==> src/rtl/id_ex_operand_stage.sv <==
// ID->EX operand stage: destination select, operand B select, EX/MEM and MEM/WB
// forwarding for rs and rt, registered into the ID/EX pipeline register.
module id_ex_operand_stage #(
  parameter int unsigned DATA_W  = 32,
  parameter int unsigned REG_AW  = 5,
  parameter int unsigned IMM_W   = 16,
  parameter int unsigned RA_ADDR = 31
) (
  input  logic              clk,
  input  logic              rst,
  input  logic              in_valid,
  input  logic              stall,
  input  logic              flush,
  input  logic [REG_AW-1:0] in_rs,
  input  logic [REG_AW-1:0] in_rt,
  input  logic [REG_AW-1:0] in_rd,
  input  logic [DATA_W-1:0] in_dr1,
  input  logic [DATA_W-1:0] in_dr2,
  input  logic [IMM_W-1:0]  in_imm,
  input  logic [1:0]        sel_aw,
  input  logic [1:0]        sel_src,
  input  logic              in_reg_write,
  input  logic              exm_we,
  input  logic [REG_AW-1:0] exm_addr,
  input  logic [DATA_W-1:0] exm_data,
  input  logic              mwb_we,
  input  logic [REG_AW-1:0] mwb_addr,
  input  logic [DATA_W-1:0] mwb_data,
  output logic              out_valid,
  output logic [REG_AW-1:0] out_aw,
  output logic [DATA_W-1:0] out_op_a,
  output logic [DATA_W-1:0] out_op_b,
  output logic [DATA_W-1:0] out_store_data,
  output logic              out_reg_write
);

  localparam int unsigned EXT_W = DATA_W - IMM_W;

  logic [DATA_W-1:0] fwd_a;
  logic [DATA_W-1:0] fwd_b;
  logic [DATA_W-1:0] op_b;
  logic [REG_AW-1:0] aw;
  logic              exm_hit_a, mwb_hit_a, exm_hit_b, mwb_hit_b;
  logic              bubble;

  // Forwarding match terms; register 0 is never a forwarding source
  assign exm_hit_a = exm_we && (exm_addr == in_rs) && (in_rs != '0);
  assign mwb_hit_a = mwb_we && (mwb_addr == in_rs) && (in_rs != '0);
  assign exm_hit_b = exm_we && (exm_addr == in_rt) && (in_rt != '0);
  assign mwb_hit_b = mwb_we && (mwb_addr == in_rt) && (in_rt != '0);

  // Operand A: EX/MEM result is newer than MEM/WB, which is newer than the register file
  always_comb begin
    fwd_a = in_dr1;
    if (exm_hit_a)      fwd_a = exm_data;
    else if (mwb_hit_a) fwd_a = mwb_data;
  end

  // Forwarded rt feeds both operand B and store data
  always_comb begin
    fwd_b = in_dr2;
    if (exm_hit_b)      fwd_b = exm_data;
    else if (mwb_hit_b) fwd_b = mwb_data;
  end

  // Operand B source select
  always_comb begin
    op_b = '0;
    case (sel_src)
      2'd0:    op_b = fwd_b;
      2'd1:    op_b = {{EXT_W{in_imm[IMM_W-1]}}, in_imm};
      2'd2:    op_b = DATA_W'(in_imm);
      default: op_b[2*IMM_W-1:IMM_W] = in_imm;
    endcase
  end

  // Destination register select; code 3 aliases rt
  always_comb begin
    aw = in_rt;
    case (sel_aw)
      2'd1:    aw = in_rd;
      2'd2:    aw = REG_AW'(RA_ADDR);
      default: aw = in_rt;
    endcase
  end

  // An invalid decode slot loads the same bubble as a flush
  assign bubble = flush || (!stall && !in_valid);

  // ID/EX pipeline register: flush beats stall, stall beats load
  always_ff @(posedge clk or posedge rst) begin
    if (rst) begin
      out_valid      <= 1'b0;
      out_reg_write  <= 1'b0;
      out_aw         <= '0;
      out_op_a       <= '0;
      out_op_b       <= '0;
      out_store_data <= '0;
    end else if (bubble) begin
      out_valid      <= 1'b0;
      out_reg_write  <= 1'b0;
      out_aw         <= '0;
      out_op_a       <= '0;
      out_op_b       <= '0;
      out_store_data <= '0;
    end else if (!stall) begin
      out_valid      <= 1'b1;
      out_reg_write  <= in_reg_write;
      out_aw         <= aw;
      out_op_a       <= fwd_a;
      out_op_b       <= op_b;
      out_store_data <= fwd_b;
    end
  end

endmodule
==> config.mk <==
export PLATFORM = ihp-sg13g2
export DESIGN_NAME = id_ex_operand_stage
export DESIGN_NICKNAME = d
export VERILOG_FILES = /design/src/rtl/id_ex_operand_stage.sv
export SDC_FILE = /design/constraint.sdc
export NUM_CORES = 1
export LEC_CHECK = 0
export ABC_AREA = 1
export BUFFER_PORTS_ARGS = -buffer_cell sg13g2_buf_2
export CORE_UTILIZATION = 45
export DETAILED_ROUTE_END_ITERATION = 8
export HOLD_SLACK_MARGIN = 0.05
export PLACE_DENSITY_LB_ADDON = 0.25
export SLEW_MARGIN = 10
export SYNTH_ARGS = -nofsm -noshare
export SYNTH_HDL_FRONTEND = slang
export SYNTH_SLANG_ARGS = --single-unit
==> constraint.sdc <==
create_clock -name clk -period 3.9 [get_ports clk]
set_input_delay 1.17 -clock clk [delete_from_list [all_inputs] [get_ports clk]]
set_output_delay 1.17 -clock clk [all_outputs]
set_load 0.01 [all_outputs]
# Word level (Yosys, flattened, before mapping)
# Index checks and enable logic that the tools add are counted.
# Widths: inputs -> output; s select.
[op_classes] mux=19 n_reduce_logical=16 eq_ne=9
[op_table] cell="$mux 32" count=10
[op_table] cell="$pmux 16 s3" count=1
[op_table] cell="$pmux 16 s2" count=1
[op_table] cell="$eq 5x5->1" count=4
[op_table] cell="$mux 5" count=2
[op_table] cell="$pmux 5 s2" count=1
[op_table] cell="$reduce_bool 5->1" count=2
[op_table] cell="$logic_and 1x1->1" count=9
[op_table] cell="$eq 2x1->1 const B" count=2
[op_table] cell="$eq 2x2->1 const B" count=2
[op_table] cell="$mux 1" count=4
[op_table] cell="$logic_not 1->1" count=2
[op_table] cell="$logic_not 2->1" count=1
[op_table] cell="$ne 2x1->1 const B" count=1
[op_table] cell="$reduce_or 2->1" count=1
[op_table] cell="$logic_or 1x1->1" count=1
[totals] word_cells=50 reg_bits=103

# Longest topological paths before layout
# Gate-level depths: netlist (run 1).
[logic_depth] depth_word=8 ltp_mapped=12

# Least setup slack after synthesis (run 1)
# Ideal clock, no wire load.
[synth_path] path_type="input -> register" start="input in_rt[1]" end="register out_store_data[16]" setup_time_ns=0.130 path_buffers=2 required_time_ns=3.770 path_stages=11 arrival_time_ns=1.880 slack_ns=1.890 path_cell_list="nor2_1 -> nand2_1 -> nor2_2 -> nor2_1 -> nand2_1 -> buf_2 -> inv_4 -> buf_2 -> a21oi_1 -> nand3_1 -> o21ai_1"
[synth_between] elab_chain_len=7
[synth_rtl] element="from (decl)" line_no="15" source="input logic [REG_AW-1:0] in_rt,"
[synth_rtl] element="$eq 5x5->1" line_no="50" source="assign mwb_hit_b = mwb_we && (mwb_addr == in_rt) && (in_rt != '0);"
[synth_rtl] element="$logic_and 1x1->1 (2 in a row)" line_no="50"
[synth_rtl] element="$mux 32" line_no="63" source="else if (mwb_hit_b) fwd_b = mwb_data;"
[synth_rtl] element="$mux 32 *" line_no="62" source="if (exm_hit_b) fwd_b = exm_data;"
[synth_rtl] element="$mux 32 *" line_no="106" source="end else if (!stall) begin"
[synth_rtl] element="$mux 32 *" line_no="99" source="end else if (bubble) begin"
[synth_rtl] element="to (signal assigned)" line_no="112" source="out_store_data <= fwd_b;"
[synth_rtl] element="to (decl)" line_no="33" source="output logic [DATA_W-1:0] out_store_data,"
# Mark *: on every way between the ends. The rest lies on a longest branch, timed or not. The select of a mux whose other input is x is not followed.
# A chain may end at the register's enable or synchronous reset.

# Final worst setup path (run 1)
[layout_path] start="input in_rs[3]" end="register out_op_a[22]"
[layout_between] elab_chain_len=7
[layout_rtl] element="from (decl)" line_no="14" source="input logic [REG_AW-1:0] in_rs,"
[layout_rtl] element="$eq 5x5->1" line_no="48" source="assign mwb_hit_a = mwb_we && (mwb_addr == in_rs) && (in_rs != '0);"
[layout_rtl] element="$logic_and 1x1->1 (2 in a row)" line_no="48"
[layout_rtl] element="$mux 32" line_no="56" source="else if (mwb_hit_a) fwd_a = mwb_data;"
[layout_rtl] element="$mux 32 *" line_no="55" source="if (exm_hit_a) fwd_a = exm_data;"
[layout_rtl] element="$mux 32 *" line_no="106"
[layout_rtl] element="$mux 32 *" line_no="99"
[layout_rtl] element="to (signal assigned)" line_no="110" source="out_op_a <= fwd_a;"
[layout_rtl] element="to (decl)" line_no="31" source="output logic [DATA_W-1:0] out_op_a,"
# Marks and branches as above.

==> results of run 1 <==
tightest hold or removal path, cell delays in order (launching register included):
cell and delay (ns):
sg13g2_dfrbpq_1 0.17, sg13g2_nand2_1 0.04, sg13g2_nand2_1 0.04
layout make-up:
type                       instances  area [um^2]
fill                            1531        10400
multi-input combinational        663         5590
sequential                       103         5050
timing repair buffer             379         3260
clock buffer                      17          749
inverter                         106          599
clock inverter                     9         49.0
worst min-delay path by stage:
stage | slack [ns] | startpoint | cells after the start | to
6_report | 0.29 | out_op_a[0] | 2 | out_op_a[0]
5_1_grt | 0.31 | out_op_a[9] | 2 | out_op_a[9]
4_1_cts | 0.30 | out_op_a[0] | 2 | out_op_a[0]
3_5_place_dp | 0.28 | out_op_a[0] | 2 | out_op_a[0]
3_3_place_gp | 0.28 | out_op_a[4] | 2 | out_op_a[4]
2_1_floorplan | 0.30 | out_op_a[0] | 2 | out_op_a[0]
metal layers:
layer	vias to the layer above	share of wire [%]
Metal1	3777	-
Metal2	3379	50
Metal3	187	47
Metal4	0	3.2
Metal5	-	0
state kept, by name, summed over array words and instances (netlist names):
register        cells
out_op_b           32
out_aw              5
out_op_a           32
out_reg_write       1
out_valid           1
out_store_data     32
power by group:
part	switching, mW	internal, mW	total [mW]
registers	0.0339	1.54	1.58
clock network	0.319	0.621	0.941
logic	0.246	0.172	0.418
metrics by stage:
stage	instance area, um^2	worst slack [ns]	util (%)	power, mW	cells
global placement	14500	1.29	56.5	2.00	1251
finish	15300	1.56	59.6	2.94	1277
detailed placement	14500	1.25	56.5	2.01	1251
CTS	15300	1.57	59.6	2.96	1277
floorplan	11800	0.750	-	1.79	933
global route	15300	1.44	59.6	3.04	1277
cells by family after synthesis:
group | Yosys count | synth area share, %
compound gates | 142 | 11.4
xor+xnor | 10 | 1.23
simple gates | 511 | 34.7
flops | 103 | 42.7
buf+inv | 167 | 9.95
Yosys cell counts, types with 2 or more instances:
master	instances	area, um^2
sg13g2_xnor2_1	8	116
sg13g2_nand3_1	170	1540
sg13g2_nor2_1	92	668
sg13g2_dfrbpq_1	103	5050
sg13g2_inv_2	6	43.5
sg13g2_buf_1	27	196
sg13g2_nor2_2	6	65.3
sg13g2_nand2_1	224	1630
sg13g2_a21oi_1	55	499
sg13g2_xor2_1	2	29.0
sg13g2_inv_1	98	533
sg13g2_buf_4	8	116
sg13g2_buf_2	24	218
sg13g2_inv_4	2	21.8
sg13g2_nand2_2	2	21.8
sg13g2_nand2b_1	11	99.8
sg13g2_nor2b_1	2	18.1
sg13g2_a22oi_1	22	239
sg13g2_o21ai_1	60	544
sg13g2_buf_8	2	47.2
sg13g2_a21oi_2	4	58.1
==> flow_summary.html, run 1 <==
<table>
<tr><th>Metric</th><th>Value</th></tr>
<tr><th colspan="2">Global route</th></tr>
<tr><td>Vias in the first global route</td><td>7,446</td></tr>
<tr><td>Number of antenna violations at the first check in global routing</td><td>0</td></tr>
<tr><td>Metal4 Track Usage GR</td><td>0.0684%</td></tr>
<tr><td>Metal3 global-route usage</td><td>20.7%</td></tr>
<tr><td>Global-route wire length before repair</td><td>53,600 um</td></tr>
<tr><td>Global routing's busiest layer</td><td>Metal2</td></tr>
<tr><td>GR Overflow Total</td><td>0</td></tr>
<tr><td>Metal2 track demand over resource in global routing</td><td>between 20 and 30%</td></tr>
<tr><td>Largest net degree at the start of global routing</td><td>17</td></tr>
<tr><td>GRT Resource Usage Total</td><td>between 10% and 20%</td></tr>
<tr><th colspan="2">Detailed routing</th></tr>
<tr><td>Final routed wire length divided by cell count</td><td>28.5 um</td></tr>
<tr><td>Drt via density</td><td>5.75</td></tr>
<tr><td>Number of DRC violations after detailed routing</td><td>0</td></tr>
<tr><td>Sum of routed wire segments on Metal2</td><td>roughly 18,000 um</td></tr>
<tr><td>Detailed router's first-iteration violation count</td><td>between 500 and 600</td></tr>
<tr><td>Metal3 Routed Length</td><td>about 17,000 um</td></tr>
<tr><td>Number of routed nets with antenna violations</td><td>0</td></tr>
<tr><td>Number of detailed-route iterations in the first pass</td><td>5</td></tr>
<tr><td>Sum of routed wire length over all layers</td><td>between 30,000 and 40,000 um</td></tr>
<tr><td>Metal4 routed wirelength</td><td>1180 um</td></tr>
<tr><td>Total number of vias</td><td>7,343</td></tr>
<tr><th colspan="2">Clock tree</th></tr>
<tr><td>Post-cts hold buffer count</td><td>0</td></tr>
<tr><td>Maximum number of buffers from clock root to sink</td><td>2</td></tr>
<tr><td>Number of clock buffers inserted by TritonCTS</td><td>17</td></tr>
<tr><td>Number of H-tree levels</td><td>4</td></tr>
<tr><td>Clock root buffer</td><td>sg13g2_buf_8</td></tr>
<tr><td>Worst-skew pair later-pin latency</td><td>approximately 0.3 ns</td></tr>
<tr><td>Cells resized by post-CTS repair</td><td>0</td></tr>
<tr><td>Number of post-CTS setup repair buffers</td><td>0</td></tr>
<tr><td>Clock-pin slew reported for the worst setup and hold paths after clock tree synthesis</td><td>0.03 ns</td></tr>
<tr><td>Clock tree from TritonCTS</td><td>done</td></tr>
<tr><td>Sinks on the clock net</td><td>103</td></tr>
<tr><th colspan="2">Worst setup path</th></tr>
<tr><td>Setup slack of the worst register-to-register path</td><td>3.38 ns</td></tr>
<tr><td>Series of cell instances along the critical path</td><td>buf_2, inv_1, nand2_1, nand4_1, nor2_1, nand2_2, buf_1, buf_1, nand2_1, nand3_1, nand2_1, nand2_1</td></tr>
<tr><td>Endpoint kind of the worst setup timing path</td><td>flop</td></tr>
<tr><td>Buffering stage count on the worst path with inverters included</td><td>4</td></tr>
<tr><td>Setup Crit Path Kind</td><td>in -&gt; reg</td></tr>
<tr><td>Slowest library cell on the worst path</td><td>sg13g2_nor2_1</td></tr>
<tr><td>Setup crit start</td><td>in_rs[3]</td></tr>
<tr><td>Worst Setup Start Kind</td><td>input pin</td></tr>
<tr><td>Worst path top cell family by delay</td><td>simple AND/OR/NAND/NOR gates</td></tr>
<tr><td>Endpoint of the worst register-to-register path</td><td>out_op_b[23]</td></tr>
<tr><td>Instance count on the critical path</td><td>12</td></tr>
<tr><td>Peak per-stage delay on the critical path</td><td>0.30 ns</td></tr>
<tr><td>Biggest fanout along the worst timing path</td><td>8</td></tr>
<tr><td>Data arrival time at the worst-slack endpoint</td><td>2.52 ns</td></tr>
<tr><td>Required time of the critical path</td><td>about 4 ns</td></tr>
<tr><td>Capture point of the critical path</td><td>out_op_a[22]</td></tr>
<tr><td>Depth of the most critical reg-to-reg path</td><td>2</td></tr>
<tr><td>Source of the worst register-to-register timing path</td><td>out_op_b[23]</td></tr>
<tr><td>Cell type with the highest occurrence count on the critical path</td><td>sg13g2_nand2_1</td></tr>
<tr><th colspan="2">Synthesis</th></tr>
<tr><td>Post-synthesis area per instance</td><td>approximately 13 um^2</td></tr>
<tr><td>Number of warnings reported in the yosys synthesis log</td><td>1</td></tr>
<tr><td>Netlist Area Pre-Place</td><td>0.0118 mm^2</td></tr>
<tr><td>Sequential-to-total area share from yosys stat</td><td>42.7%</td></tr>
<tr><td>Flip-flop and latch count after synthesis</td><td>roughly 100</td></tr>
<tr><td>Cell variety after synth</td><td>26</td></tr>
<tr><td>Syn Nets</td><td>1,114</td></tr>
<tr><td>Cell count after synthesis</td><td>933</td></tr>
<tr><td>Ys flop type</td><td>sg13g2_dfrbpq_1</td></tr>
<tr><th colspan="2">STA</th></tr>
<tr><td>Worst Hold Slack</td><td>0.291 ns</td></tr>
<tr><td>Max-fanout violation count</td><td>1</td></tr>
<tr><td>Final count of pins violating max slew</td><td>0</td></tr>
<tr><td>Setup skew after layout</td><td>0 ns</td></tr>
<tr><td>RSZ-0062 raised after global routing</td><td>false</td></tr>
<tr><td>Setup TNS Final</td><td>0 ns</td></tr>
<tr><td>Setup violators final</td><td>0</td></tr>
<tr><td>Achievable clock frequency</td><td>428 MHz</td></tr>
<tr><td>Final-report hold violation count</td><td>0</td></tr>
<tr><td>Final Cycle Share</td><td>about 60%</td></tr>
<tr><td>Clock period minus final worst setup slack</td><td>~2.3 ns</td></tr>
<tr><td>Worst-margin pin slew</td><td>between 0.3 and 0.4 ns</td></tr>
<tr><td>Relative max-transition margin</td><td>86.3%</td></tr>
<tr><th colspan="2">Power and ir drop</th></tr>
<tr><td>Static leakage</td><td>721 nW</td></tr>
<tr><td>Peak supply drop</td><td>5010 uV</td></tr>
<tr><td>PwrDens</td><td>between 150 and 200 mW/mm^2</td></tr>
<tr><th colspan="2">Floorplan</th></tr>
<tr><td>Effective utilization at floorplan</td><td>between 40 and 50%</td></tr>
<tr><td># Taps</td><td>0</td></tr>
<tr><td>Number of rows in the core area</td><td>42</td></tr>
<tr><td>Area inside the core boundary</td><td>between 0.02 and 0.03 mm^2</td></tr>
<tr><td>Top-level port count</td><td>284</td></tr>
<tr><td>Die Span Y</td><td>197 um</td></tr>
<tr><td>Total Die Area</td><td>0.0388 mm^2</td></tr>
<tr><td>Horizontal extent of the die</td><td>just under 200 um</td></tr>
<tr><th colspan="2">Flow run</th></tr>
<tr><td>Max-cap check violation count</td><td>0</td></tr>
<tr><th colspan="2">Final layout</th></tr>
<tr><td>Area Growth Syn to Fin</td><td>29.5%</td></tr>
<tr><td>Most frequent standard cell in the layout excluding fill and tap cells</td><td>sg13g2_buf_2</td></tr>
<tr><td>Number of inserted diodes</td><td>0</td></tr>
<tr><td>Final net count</td><td>approximately 1,500</td></tr>
<tr><td>Fraction of layout instances using a drive strength above 1</td><td>about a quarter</td></tr>
<tr><td>Most used cells in the layout excluding fill and tap cells</td><td>sg13g2_buf_2 (283), sg13g2_nand2_1 (224), sg13g2_nand3_1 (170)</td></tr>
<tr><th colspan="2">Status</th></tr>
<tr><td>Violations in the final reports</td><td>fanout limit</td></tr>
<tr><td>Result of the run</td><td>finished with violations</td></tr>
<tr><th colspan="2">Hold path</th></tr>
<tr><td>Hold Path Class</td><td>reg -&gt; reg</td></tr>
<tr><th colspan="2">Placement</th></tr>
<tr><td>Post-DP HPWL</td><td>30,800 um</td></tr>
<tr><td>Number of port buffers</td><td>283</td></tr>
<tr><td>Placer's final routability congestion estimate</td><td>0.584</td></tr>
</table>
(Power assumes the default switching activity.)
==> inputs of run 2 (changes only) <==
--- a/config.mk
+++ b/config.mk
@@ -5,7 +5,7 @@
 export SDC_FILE = /design/constraint.sdc
 export NUM_CORES = 1
 export LEC_CHECK = 0
-export ABC_AREA = 1
+export ABC_AREA = 0
 export BUFFER_PORTS_ARGS = -buffer_cell sg13g2_buf_2
 export CORE_UTILIZATION = 45
 export DETAILED_ROUTE_END_ITERATION = 8
==> constraint.sdc (replaced) <==
create_clock -name clk -period 2.3 [get_ports clk]
set_input_delay 0.69 -clock clk [delete_from_list [all_inputs] [get_ports clk]]
set_output_delay 0.69 -clock clk [all_outputs]
set_load 0.01 [all_outputs]
==> run 2 against run 1 <==
  * The run still ends with fanout limit unresolved
  * First-iteration DRC count shrank 7.9%
  * Count of clock-buffer cells in the layout stayed put
  * Worst hold slack worse by 0.011 ns
  * Sequential share of layout area up 2.4 points
  * Combinational power up 16%
  * Critical path depth decreased by 4
  * Highest routed layer is now Metal5
==> flow_summary.html, run 2 <==
<table>
<tr><th>Metric</th><th>Value</th></tr>
<tr><th colspan="2">Floorplan</th></tr>
<tr><td>Area inside the core boundary</td><td>0.0242 mm^2</td></tr>
<tr><td>Number of rows in the core area</td><td>41</td></tr>
<tr><td>Total Die Area</td><td>0.0367 mm^2</td></tr>
<tr><td>Top-level port count</td><td>284</td></tr>
<tr><td># Taps</td><td>0</td></tr>
<tr><td>Die Span Y</td><td>192 um</td></tr>
<tr><td>Effective utilization at floorplan</td><td>45.6%</td></tr>
<tr><td>Horizontal extent of the die</td><td>192 um</td></tr>
<tr><th colspan="2">Clock tree</th></tr>
<tr><td>Clock root buffer</td><td>sg13g2_buf_8</td></tr>
<tr><td>Number of post-CTS setup repair buffers</td><td>0</td></tr>
<tr><td>Sinks on the clock net</td><td>103</td></tr>
<tr><td>Worst-skew pair later-pin latency</td><td>0.29 ns</td></tr>
<tr><td>Clock tree from TritonCTS</td><td>done</td></tr>
<tr><td>Clock-pin slew reported for the worst setup and hold paths after clock tree synthesis</td><td>0.03 ns</td></tr>
<tr><td>Post-cts hold buffer count</td><td>0</td></tr>
<tr><td>Maximum number of buffers from clock root to sink</td><td>2</td></tr>
<tr><td>Cells resized by post-CTS repair</td><td>0</td></tr>
<tr><td>Number of clock buffers inserted by TritonCTS</td><td>17</td></tr>
<tr><td>Number of H-tree levels</td><td>4</td></tr>
<tr><th colspan="2">Synthesis</th></tr>
<tr><td>Syn Nets</td><td>between 800 and 900</td></tr>
<tr><td>Cell count after synthesis</td><td>664</td></tr>
<tr><td>Sequential-to-total area share from yosys stat</td><td>between 40% and 50%</td></tr>
<tr><td>Area contributors post-synth</td><td>sg13g2_dfrbpq_1 (46%), sg13g2_o21ai_1 (17%), sg13g2_a221oi_1 (8.8%)</td></tr>
<tr><td>Proportion of netlist area held by the largest area contributor</td><td>45.8%</td></tr>
<tr><td>Post-synthesis area per instance</td><td>16.6 um^2</td></tr>
<tr><td>Flip-flop and latch count after synthesis</td><td>just over 100</td></tr>
<tr><td>Yosys top cell by area</td><td>sg13g2_dfrbpq_1</td></tr>
<tr><td>Library cell with the highest instance count after synthesis</td><td>sg13g2_o21ai_1</td></tr>
<tr><td>Number of warnings reported in the yosys synthesis log</td><td>1</td></tr>
<tr><td>Netlist Area Pre-Place</td><td>0.0110 mm^2</td></tr>
<tr><td>Ys flop type</td><td>sg13g2_dfrbpq_1</td></tr>
<tr><td>Cell variety after synth</td><td>31</td></tr>
<tr><td>Most frequent cells after synthesis</td><td>sg13g2_o21ai_1 (204), sg13g2_dfrbpq_1 (103), sg13g2_nand2_1 (79), sg13g2_a221oi_1 (67), sg13g2_and2_1 (37)</td></tr>
<tr><th colspan="2">Final layout</th></tr>
<tr><td>Largest registers</td><td>out_op_a x32, out_op_b x32, out_store_data x32</td></tr>
<tr><td>Area Growth Syn to Fin</td><td>29.2%</td></tr>
<tr><td>Sequential Area</td><td>0.00505 mm^2</td></tr>
<tr><td>Final net count</td><td>1,191</td></tr>
<tr><td>Area used by multi-input combinational logic</td><td>0.00489 mm^2</td></tr>
<tr><td>Fraction of layout instances using a drive strength above 1</td><td>31.7%</td></tr>
<tr><td>Number of inserted diodes</td><td>0</td></tr>
<tr><td>Non-filler instance count after layout</td><td>between 1,000 and 1,500</td></tr>
<tr><td>Post-route cell area</td><td>0.0143 mm^2</td></tr>
<tr><td>Most frequent standard cell in the layout excluding fill and tap cells</td><td>sg13g2_buf_2</td></tr>
<tr><td>Fill cell total of the finished layout</td><td>1,359</td></tr>
<tr><td>Utilization of the core after routing</td><td>59.0%</td></tr>
<tr><td>Most used cells in the layout excluding fill and tap cells</td><td>sg13g2_buf_2 (293), sg13g2_o21ai_1 (204), sg13g2_dfrbpq_1 (103)</td></tr>
<tr><th colspan="2">Global route</th></tr>
<tr><td>GRT Resource Usage Total</td><td>12.3%</td></tr>
<tr><td>Global-route wire length before repair</td><td>50,300 um</td></tr>
<tr><td>Vias in the first global route</td><td>6,791</td></tr>
<tr><td>Largest net degree at the start of global routing</td><td>17</td></tr>
<tr><td>GR Overflow Total</td><td>0</td></tr>
<tr><td>Number of antenna violations at the first check in global routing</td><td>0</td></tr>
<tr><th colspan="2">STA</th></tr>
<tr><td>Final-report hold violation count</td><td>0</td></tr>
<tr><td>Setup TNS Final</td><td>0 ns</td></tr>
<tr><td>Setup skew after layout</td><td>0 ns</td></tr>
<tr><td>Clock period minus final worst setup slack</td><td>1.73 ns</td></tr>
<tr><td>Worst-margin pin slew</td><td>0.264 ns</td></tr>
<tr><td>Worst setup slack after layout</td><td>0.566 ns</td></tr>
<tr><td>RSZ-0062 raised after global routing</td><td>false</td></tr>
<tr><td>Max-fanout violation count</td><td>1</td></tr>
<tr><td>Final Cycle Share</td><td>75.4%</td></tr>
<tr><td>Final count of pins violating max slew</td><td>0</td></tr>
<tr><td>Relative max-transition margin</td><td>89.5%</td></tr>
<tr><td>Worst Hold Slack</td><td>around 0.28 ns</td></tr>
<tr><td>Achievable clock frequency</td><td>577 MHz</td></tr>
<tr><td>Setup violators final</td><td>0</td></tr>
<tr><th colspan="2">Detailed routing</th></tr>
<tr><td>Detailed router's first-iteration violation count</td><td>approximately 470</td></tr>
<tr><td>Final routed wire length divided by cell count</td><td>34.1 um</td></tr>
<tr><td>Number of routed nets with antenna violations</td><td>0</td></tr>
<tr><td>Number of DRC violations after detailed routing</td><td>0</td></tr>
<tr><td>Drt via density</td><td>roughly 6.4</td></tr>
<tr><td>Total number of vias</td><td>6,510</td></tr>
<tr><td>Sum of routed wire length over all layers</td><td>34,600 um</td></tr>
<tr><td>Number of detailed-route iterations in the first pass</td><td>4</td></tr>
<tr><th colspan="2">Placement</th></tr>
<tr><td>Post-DP HPWL</td><td>28,900 um</td></tr>
<tr><td>Number of port buffers</td><td>283</td></tr>
<tr><td>Setup slack after placement</td><td>0.259 ns</td></tr>
<tr><td>Placement-stage cell area</td><td>0.0135 mm^2</td></tr>
<tr><td>Placer's final routability congestion estimate</td><td>0.584</td></tr>
<tr><td>Cell count after placement</td><td>991</td></tr>
<tr><th colspan="2">Power and ir drop</th></tr>
<tr><td>Switching share of power</td><td>18.1%</td></tr>
<tr><td>Comb power frac</td><td>10.5%</td></tr>
<tr><td>Clock network fraction of design power</td><td>34.5%</td></tr>
<tr><td>PwrDens</td><td>324 mW/mm^2</td></tr>
<tr><td>Proportion of power drawn by flip-flops and latches</td><td>55.0%</td></tr>
<tr><td>Static leakage</td><td>709 nW</td></tr>
<tr><td>Internal portion of total power</td><td>3.78 mW</td></tr>
<tr><td>Net switching component of the power</td><td>0.837 mW</td></tr>
<tr><td>Overall power consumption</td><td>4.62 mW</td></tr>
<tr><td>Peak supply drop</td><td>6390 uV</td></tr>
<tr><th colspan="2">Worst setup path</th></tr>
<tr><td>Required time of the critical path</td><td>2.46 ns</td></tr>
<tr><td>Biggest fanout along the worst timing path</td><td>8</td></tr>
<tr><td>Endpoint kind of the worst setup timing path</td><td>flop</td></tr>
<tr><td>Worst Setup Start Kind</td><td>input pin</td></tr>
<tr><td>Data arrival time at the worst-slack endpoint</td><td>1.90 ns</td></tr>
<tr><td>Setup Crit Path Kind</td><td>in -&gt; reg</td></tr>
<tr><th colspan="2">Status</th></tr>
<tr><td>Violations in the final reports</td><td>fanout limit</td></tr>
<tr><td>Result of the run</td><td>finished with violations</td></tr>
<tr><th colspan="2">Flow run</th></tr>
<tr><td>Max-cap check violation count</td><td>0</td></tr>
<tr><th colspan="2">Hold path</th></tr>
<tr><td>Hold Path Class</td><td>reg -&gt; reg</td></tr>
</table>
[run 2: path summary, 6_finish.rpt]
kind / from / to / slack [ns] / cells after the start
worst min register to register: out_op_a[5] / out_op_a[5] / 0.28 / 2
worst max-delay path: in_rs[3] / out_op_a[9] / 0.57 / 8
worst max register to register: out_op_b[31] / out_op_b[31] / 1.51 / 5
max in group asynchronous: rst / out_store_data[17] / 1.07 / 4
min in group asynchronous: rst / out_op_a[27] / 0.65 / 2
worst min-delay path: out_op_a[5] / out_op_a[5] / 0.28 / 2
[run 2: power by group through the flow]
stage	Clock [mW]	Sequential, mW	Combinational [mW]
after detailed placement	0	2.56	0.480
after global placement	0	2.56	0.479
final	1.59	2.54	0.484
after global routing	1.67	2.54	0.526
after CTS	1.61	2.54	0.482
after floorplan	0	2.57	0.220
[run 2: cell type report]
cell class	instances	share of cell area, %
Sequential cell	103	35.4
Multi-Input combinational cell	483	34.3
Timing Repair Buffer	400	24.5
Clock buffer	17	5.26
Clock inverter	9	0.344
Inverter	5	0.204
[run 2: per-layer routing]
metal   track usage (%)  share of wire (%)  vias to the layer above  wire [um]
Metal2             29.2                 49                     3044      16900
Metal5                0             0.0058                        -          2
Metal4            0.695                4.9                        2       1710
Metal3             20.2                 46                      216      16000
Metal1                -                  -                     3248          -
[run 2: logic make-up after synthesis]
kind of cell / count (synthesis) / synth area share (%)
buffers and inverters: 78 / 9.94
AOI/OAI and AO/OA: 319 / 30.6
DFF: 103 / 45.8
muxes: 4 / 0.675
xor gates and xnor gates: 18 / 2.37
and+or+nand+nor: 142 / 10.7
[run 2: critical path, cell delays in order]
cell and delay [ns]:
sg13g2_buf_2 0.08, sg13g2_nor4_1 0.21, sg13g2_a221oi_1 0.15, sg13g2_nand3_1 0.08, sg13g2_buf_1 0.20, sg13g2_buf_1 0.23
sg13g2_a221oi_1 0.14, sg13g2_o21ai_1 0.12
==> inputs of run 3 (changes only) <==
==> constraint.sdc (replaced) <==
create_clock -name clk -period 1.7 [get_ports clk]
set_input_delay 0.51 -clock clk [delete_from_list [all_inputs] [get_ports clk]]
set_output_delay 0.51 -clock clk [all_outputs]
set_load 0.01 [all_outputs]
==> run 3 against run 2 <==
  * The run still ends with fanout limit unresolved
  * Cell count increased by 2.2%
  * Worst hold slack improved by 0.00074 ns
  * Sequential cell count unchanged
  * Non-clock buffer count increased by 22
  * Clock skew unchanged
  * Sequential power increased by 35%
  * Clock power increased by 36%
  * Die area unchanged
  * Critical endpoint is now out_store_data[30]
  * Largest cell class unchanged
  * Largest power group unchanged
==> flow_summary.html, run 3 (synthesis results as in run 2) <==
<table>
<tr><th>Metric</th><th>Value</th></tr>
<tr><th colspan="2">Placement</th></tr>
<tr><td>Number of port buffers</td><td>283</td></tr>
<tr><td>Cell count after placement</td><td>1,012</td></tr>
<tr><td>Placer's final routability congestion estimate</td><td>0.593</td></tr>
<tr><td>Post-DP HPWL</td><td>29,000 um</td></tr>
<tr><th colspan="2">Detailed routing</th></tr>
<tr><td>Total number of vias</td><td>6,583</td></tr>
<tr><td>Number of DRC violations after detailed routing</td><td>0</td></tr>
<tr><td>Final routed wire length divided by cell count</td><td>33.2 um</td></tr>
<tr><td>Number of detailed-route iterations in the first pass</td><td>4</td></tr>
<tr><td>Number of routed nets with antenna violations</td><td>0</td></tr>
<tr><td>Drt via density</td><td>~6.3</td></tr>
<tr><td>Detailed router's first-iteration violation count</td><td>463</td></tr>
<tr><td>Sum of routed wire length over all layers</td><td>34,500 um</td></tr>
<tr><th colspan="2">Global route</th></tr>
<tr><td>Largest net degree at the start of global routing</td><td>17</td></tr>
<tr><td>Global-route wire length before repair</td><td>50,200 um</td></tr>
<tr><td>GRT Resource Usage Total</td><td>approximately an eighth</td></tr>
<tr><td>Number of antenna violations at the first check in global routing</td><td>0</td></tr>
<tr><td>GR Overflow Total</td><td>0</td></tr>
<tr><td>Vias in the first global route</td><td>6,924</td></tr>
<tr><th colspan="2">Worst setup path</th></tr>
<tr><td>Required time of the critical path</td><td>1.87 ns</td></tr>
<tr><td>Data arrival time at the worst-slack endpoint</td><td>1.73 ns</td></tr>
<tr><td>Source of the worst register-to-register timing path</td><td>out_op_b[31]</td></tr>
<tr><td>Endpoint of the worst register-to-register path</td><td>out_op_b[31]</td></tr>
<tr><td>Setup slack of the worst register-to-register path</td><td>0.91 ns</td></tr>
<tr><td>Setup crit start</td><td>in_rt[1]</td></tr>
<tr><td>Setup Crit Path Kind</td><td>in -&gt; reg</td></tr>
<tr><td>Capture point of the critical path</td><td>out_store_data[30]</td></tr>
<tr><td>Endpoint kind of the worst setup timing path</td><td>flop</td></tr>
<tr><td>Depth of the most critical reg-to-reg path</td><td>5</td></tr>
<tr><td>Worst Setup Start Kind</td><td>input pin</td></tr>
<tr><td>Biggest fanout along the worst timing path</td><td>8</td></tr>
<tr><th colspan="2">STA</th></tr>
<tr><td>Worst-margin pin slew</td><td>0.273 ns</td></tr>
<tr><td>Achievable clock frequency</td><td>around 640 MHz</td></tr>
<tr><td>Setup TNS Final</td><td>0 ns</td></tr>
<tr><td>Max-fanout violation count</td><td>1</td></tr>
<tr><td>RSZ-0062 raised after global routing</td><td>false</td></tr>
<tr><td>Final Cycle Share</td><td>91.9%</td></tr>
<tr><td>Final count of pins violating max slew</td><td>0</td></tr>
<tr><td>Final-report hold violation count</td><td>0</td></tr>
<tr><td>Clock period minus final worst setup slack</td><td>between 1.5 and 2 ns</td></tr>
<tr><td>Setup skew after layout</td><td>0 ns</td></tr>
<tr><td>Relative max-transition margin</td><td>89.1%</td></tr>
<tr><td>Setup violators final</td><td>0</td></tr>
<tr><td>Worst Hold Slack</td><td>0.282 ns</td></tr>
<tr><th colspan="2">Final layout</th></tr>
<tr><td>Fill cell total of the finished layout</td><td>1,333</td></tr>
<tr><td>Final net count</td><td>1,213</td></tr>
<tr><td>Most used cells in the layout excluding fill and tap cells</td><td>sg13g2_buf_2 (305), sg13g2_o21ai_1 (204), sg13g2_dfrbpq_1 (103)</td></tr>
<tr><td>Number of inserted diodes</td><td>0</td></tr>
<tr><td>Area Growth Syn to Fin</td><td>34.1%</td></tr>
<tr><td>Non-filler instance count after layout</td><td>around 1,000</td></tr>
<tr><td>Area used by multi-input combinational logic</td><td>0.00490 mm^2</td></tr>
<tr><td>Sequential Area</td><td>0.00505 mm^2</td></tr>
<tr><td>Largest registers</td><td>out_op_a x32, out_op_b x32, out_store_data x32</td></tr>
<tr><td>Most frequent standard cell in the layout excluding fill and tap cells</td><td>sg13g2_buf_2</td></tr>
<tr><td>Fraction of layout instances using a drive strength above 1</td><td>roughly a third</td></tr>
<tr><th colspan="2">Clock tree</th></tr>
<tr><td>Post-cts hold buffer count</td><td>0</td></tr>
<tr><td>Clock root buffer</td><td>sg13g2_buf_8</td></tr>
<tr><td>Maximum number of buffers from clock root to sink</td><td>2</td></tr>
<tr><td>Worst-skew pair later-pin latency</td><td>0.29 ns</td></tr>
<tr><td>Clock tree from TritonCTS</td><td>done</td></tr>
<tr><td>Number of H-tree levels</td><td>4</td></tr>
<tr><td>Sinks on the clock net</td><td>103</td></tr>
<tr><td>Number of clock buffers inserted by TritonCTS</td><td>17</td></tr>
<tr><td>Clock-pin slew reported for the worst setup and hold paths after clock tree synthesis</td><td>0.03 ns</td></tr>
<tr><th colspan="2">Hold path</th></tr>
<tr><td>Hold Crit Depth</td><td>2</td></tr>
<tr><td>Hold Path Class</td><td>reg -&gt; reg</td></tr>
<tr><td>Startpoint of the most critical hold path</td><td>out_op_a[11]</td></tr>
<tr><th colspan="2">Floorplan</th></tr>
<tr><td>Area inside the core boundary</td><td>0.0242 mm^2</td></tr>
<tr><td>Effective utilization at floorplan</td><td>45.6%</td></tr>
<tr><td>Top-level port count</td><td>284</td></tr>
<tr><td>Horizontal extent of the die</td><td>about 190 um</td></tr>
<tr><td>Number of rows in the core area</td><td>41</td></tr>
<tr><td># Taps</td><td>0</td></tr>
<tr><td>Total Die Area</td><td>around 0.037 mm^2</td></tr>
<tr><td>Die Span Y</td><td>192 um</td></tr>
<tr><th colspan="2">Power and ir drop</th></tr>
<tr><td>Net switching component of the power</td><td>1.14 mW</td></tr>
<tr><td>Comb power frac</td><td>between 10% and 20%</td></tr>
<tr><td>Proportion of power drawn by flip-flops and latches</td><td>a little over half</td></tr>
<tr><td>PwrDens</td><td>between 400 and 500 mW/mm^2</td></tr>
<tr><td>Clock network fraction of design power</td><td>34.4%</td></tr>
<tr><td>Overall power consumption</td><td>roughly 6.3 mW</td></tr>
<tr><td>Switching share of power</td><td>18.1%</td></tr>
<tr><td>Static leakage</td><td>about 680 nW</td></tr>
<tr><td>Internal portion of total power</td><td>5.14 mW</td></tr>
<tr><td>Peak supply drop</td><td>6950 uV</td></tr>
<tr><th colspan="2">Status</th></tr>
<tr><td>Result of the run</td><td>finished with violations</td></tr>
<tr><td>Violations in the final reports</td><td>fanout limit</td></tr>
<tr><th colspan="2">Flow run</th></tr>
<tr><td>Max-cap check violation count</td><td>0</td></tr>
</table>
==> run 3: cell types whose count changed in the layout (fill, tap and decap cells not counted), sizes merged <==
cell	previous run	this run
buf	417	439
==> run 3: metrics by stage <==
step / instance area (um^2) / utilization [%] / setup WS, ns
final: 14800 / 61.2 / 0.138
after global routing: 14800 / 61.2 / 0.0209
after CTS: 14800 / 61.1 / 0.0280
after detailed placement: 14000 / 57.8 / -0.282
after global placement: 14000 / 57.7 / -0.0585
after floorplan: 11000 / - / 0.0811
==> run 3: worst max-delay path, cell delays in order <==
cell	delay, ns
sg13g2_buf_2	0.08
sg13g2_buf_1	0.08
sg13g2_or2_1	0.11
sg13g2_a221oi_1	0.16
sg13g2_nand2_1	0.13
sg13g2_buf_4	0.12
sg13g2_buf_4	0.07
sg13g2_buf_1	0.13
sg13g2_buf_2	0.15
sg13g2_o21ai_1	0.10
sg13g2_o21ai_1	0.07
==> run 3: worst min-delay path by stage <==
stage,end,slack (ns)
2_1_floorplan,out_store_data[10],0.29
3_5_place_dp,out_store_data[7],0.28
5_1_grt,out_store_data[7],0.29
4_1_cts,out_store_data[7],0.28
6_report,out_op_a[11],0.28
3_3_place_gp,out_op_a[24],0.27
==> run 3: layout make-up <==
| cell class | instances | area share [%] |
|---|---|---|
| repair buffers | 422 | 27.2 |
| clock buffers | 17 | 5.07 |
| clock inverters | 9 | 0.331 |
| flip-flops and latches | 103 | 34.1 |
| multi-input cells | 483 | 33.1 |
| inverters | 5 | 0.196 |
==> run 3: repair_timing <==
item,in CTS,in global routing
gates resized for setup,0,2
setup buffers,0,1
endpoints found under the hold margin,0,0
endpoints found under the setup margin,0,8
==> run 3: layer usage <==
layer   up-vias  global-route usage [%]  routed length [um]
Metal1     3291                       -                   -
Metal3      249                    20.2               16100
Metal5        -                       0                  12
Metal2     3041                    29.6               16900
Metal4        2                   0.195                1580
==> run 3: power groups by stage <==
stage	Clock, mW	Combinational, mW	Sequential (mW)
finish	2.16	0.679	3.44
global route	2.26	0.738	3.44
CTS	2.19	0.674	3.43
detailed placement	0	0.671	3.47
global placement	0	0.667	3.46
floorplan	0	0.298	3.48
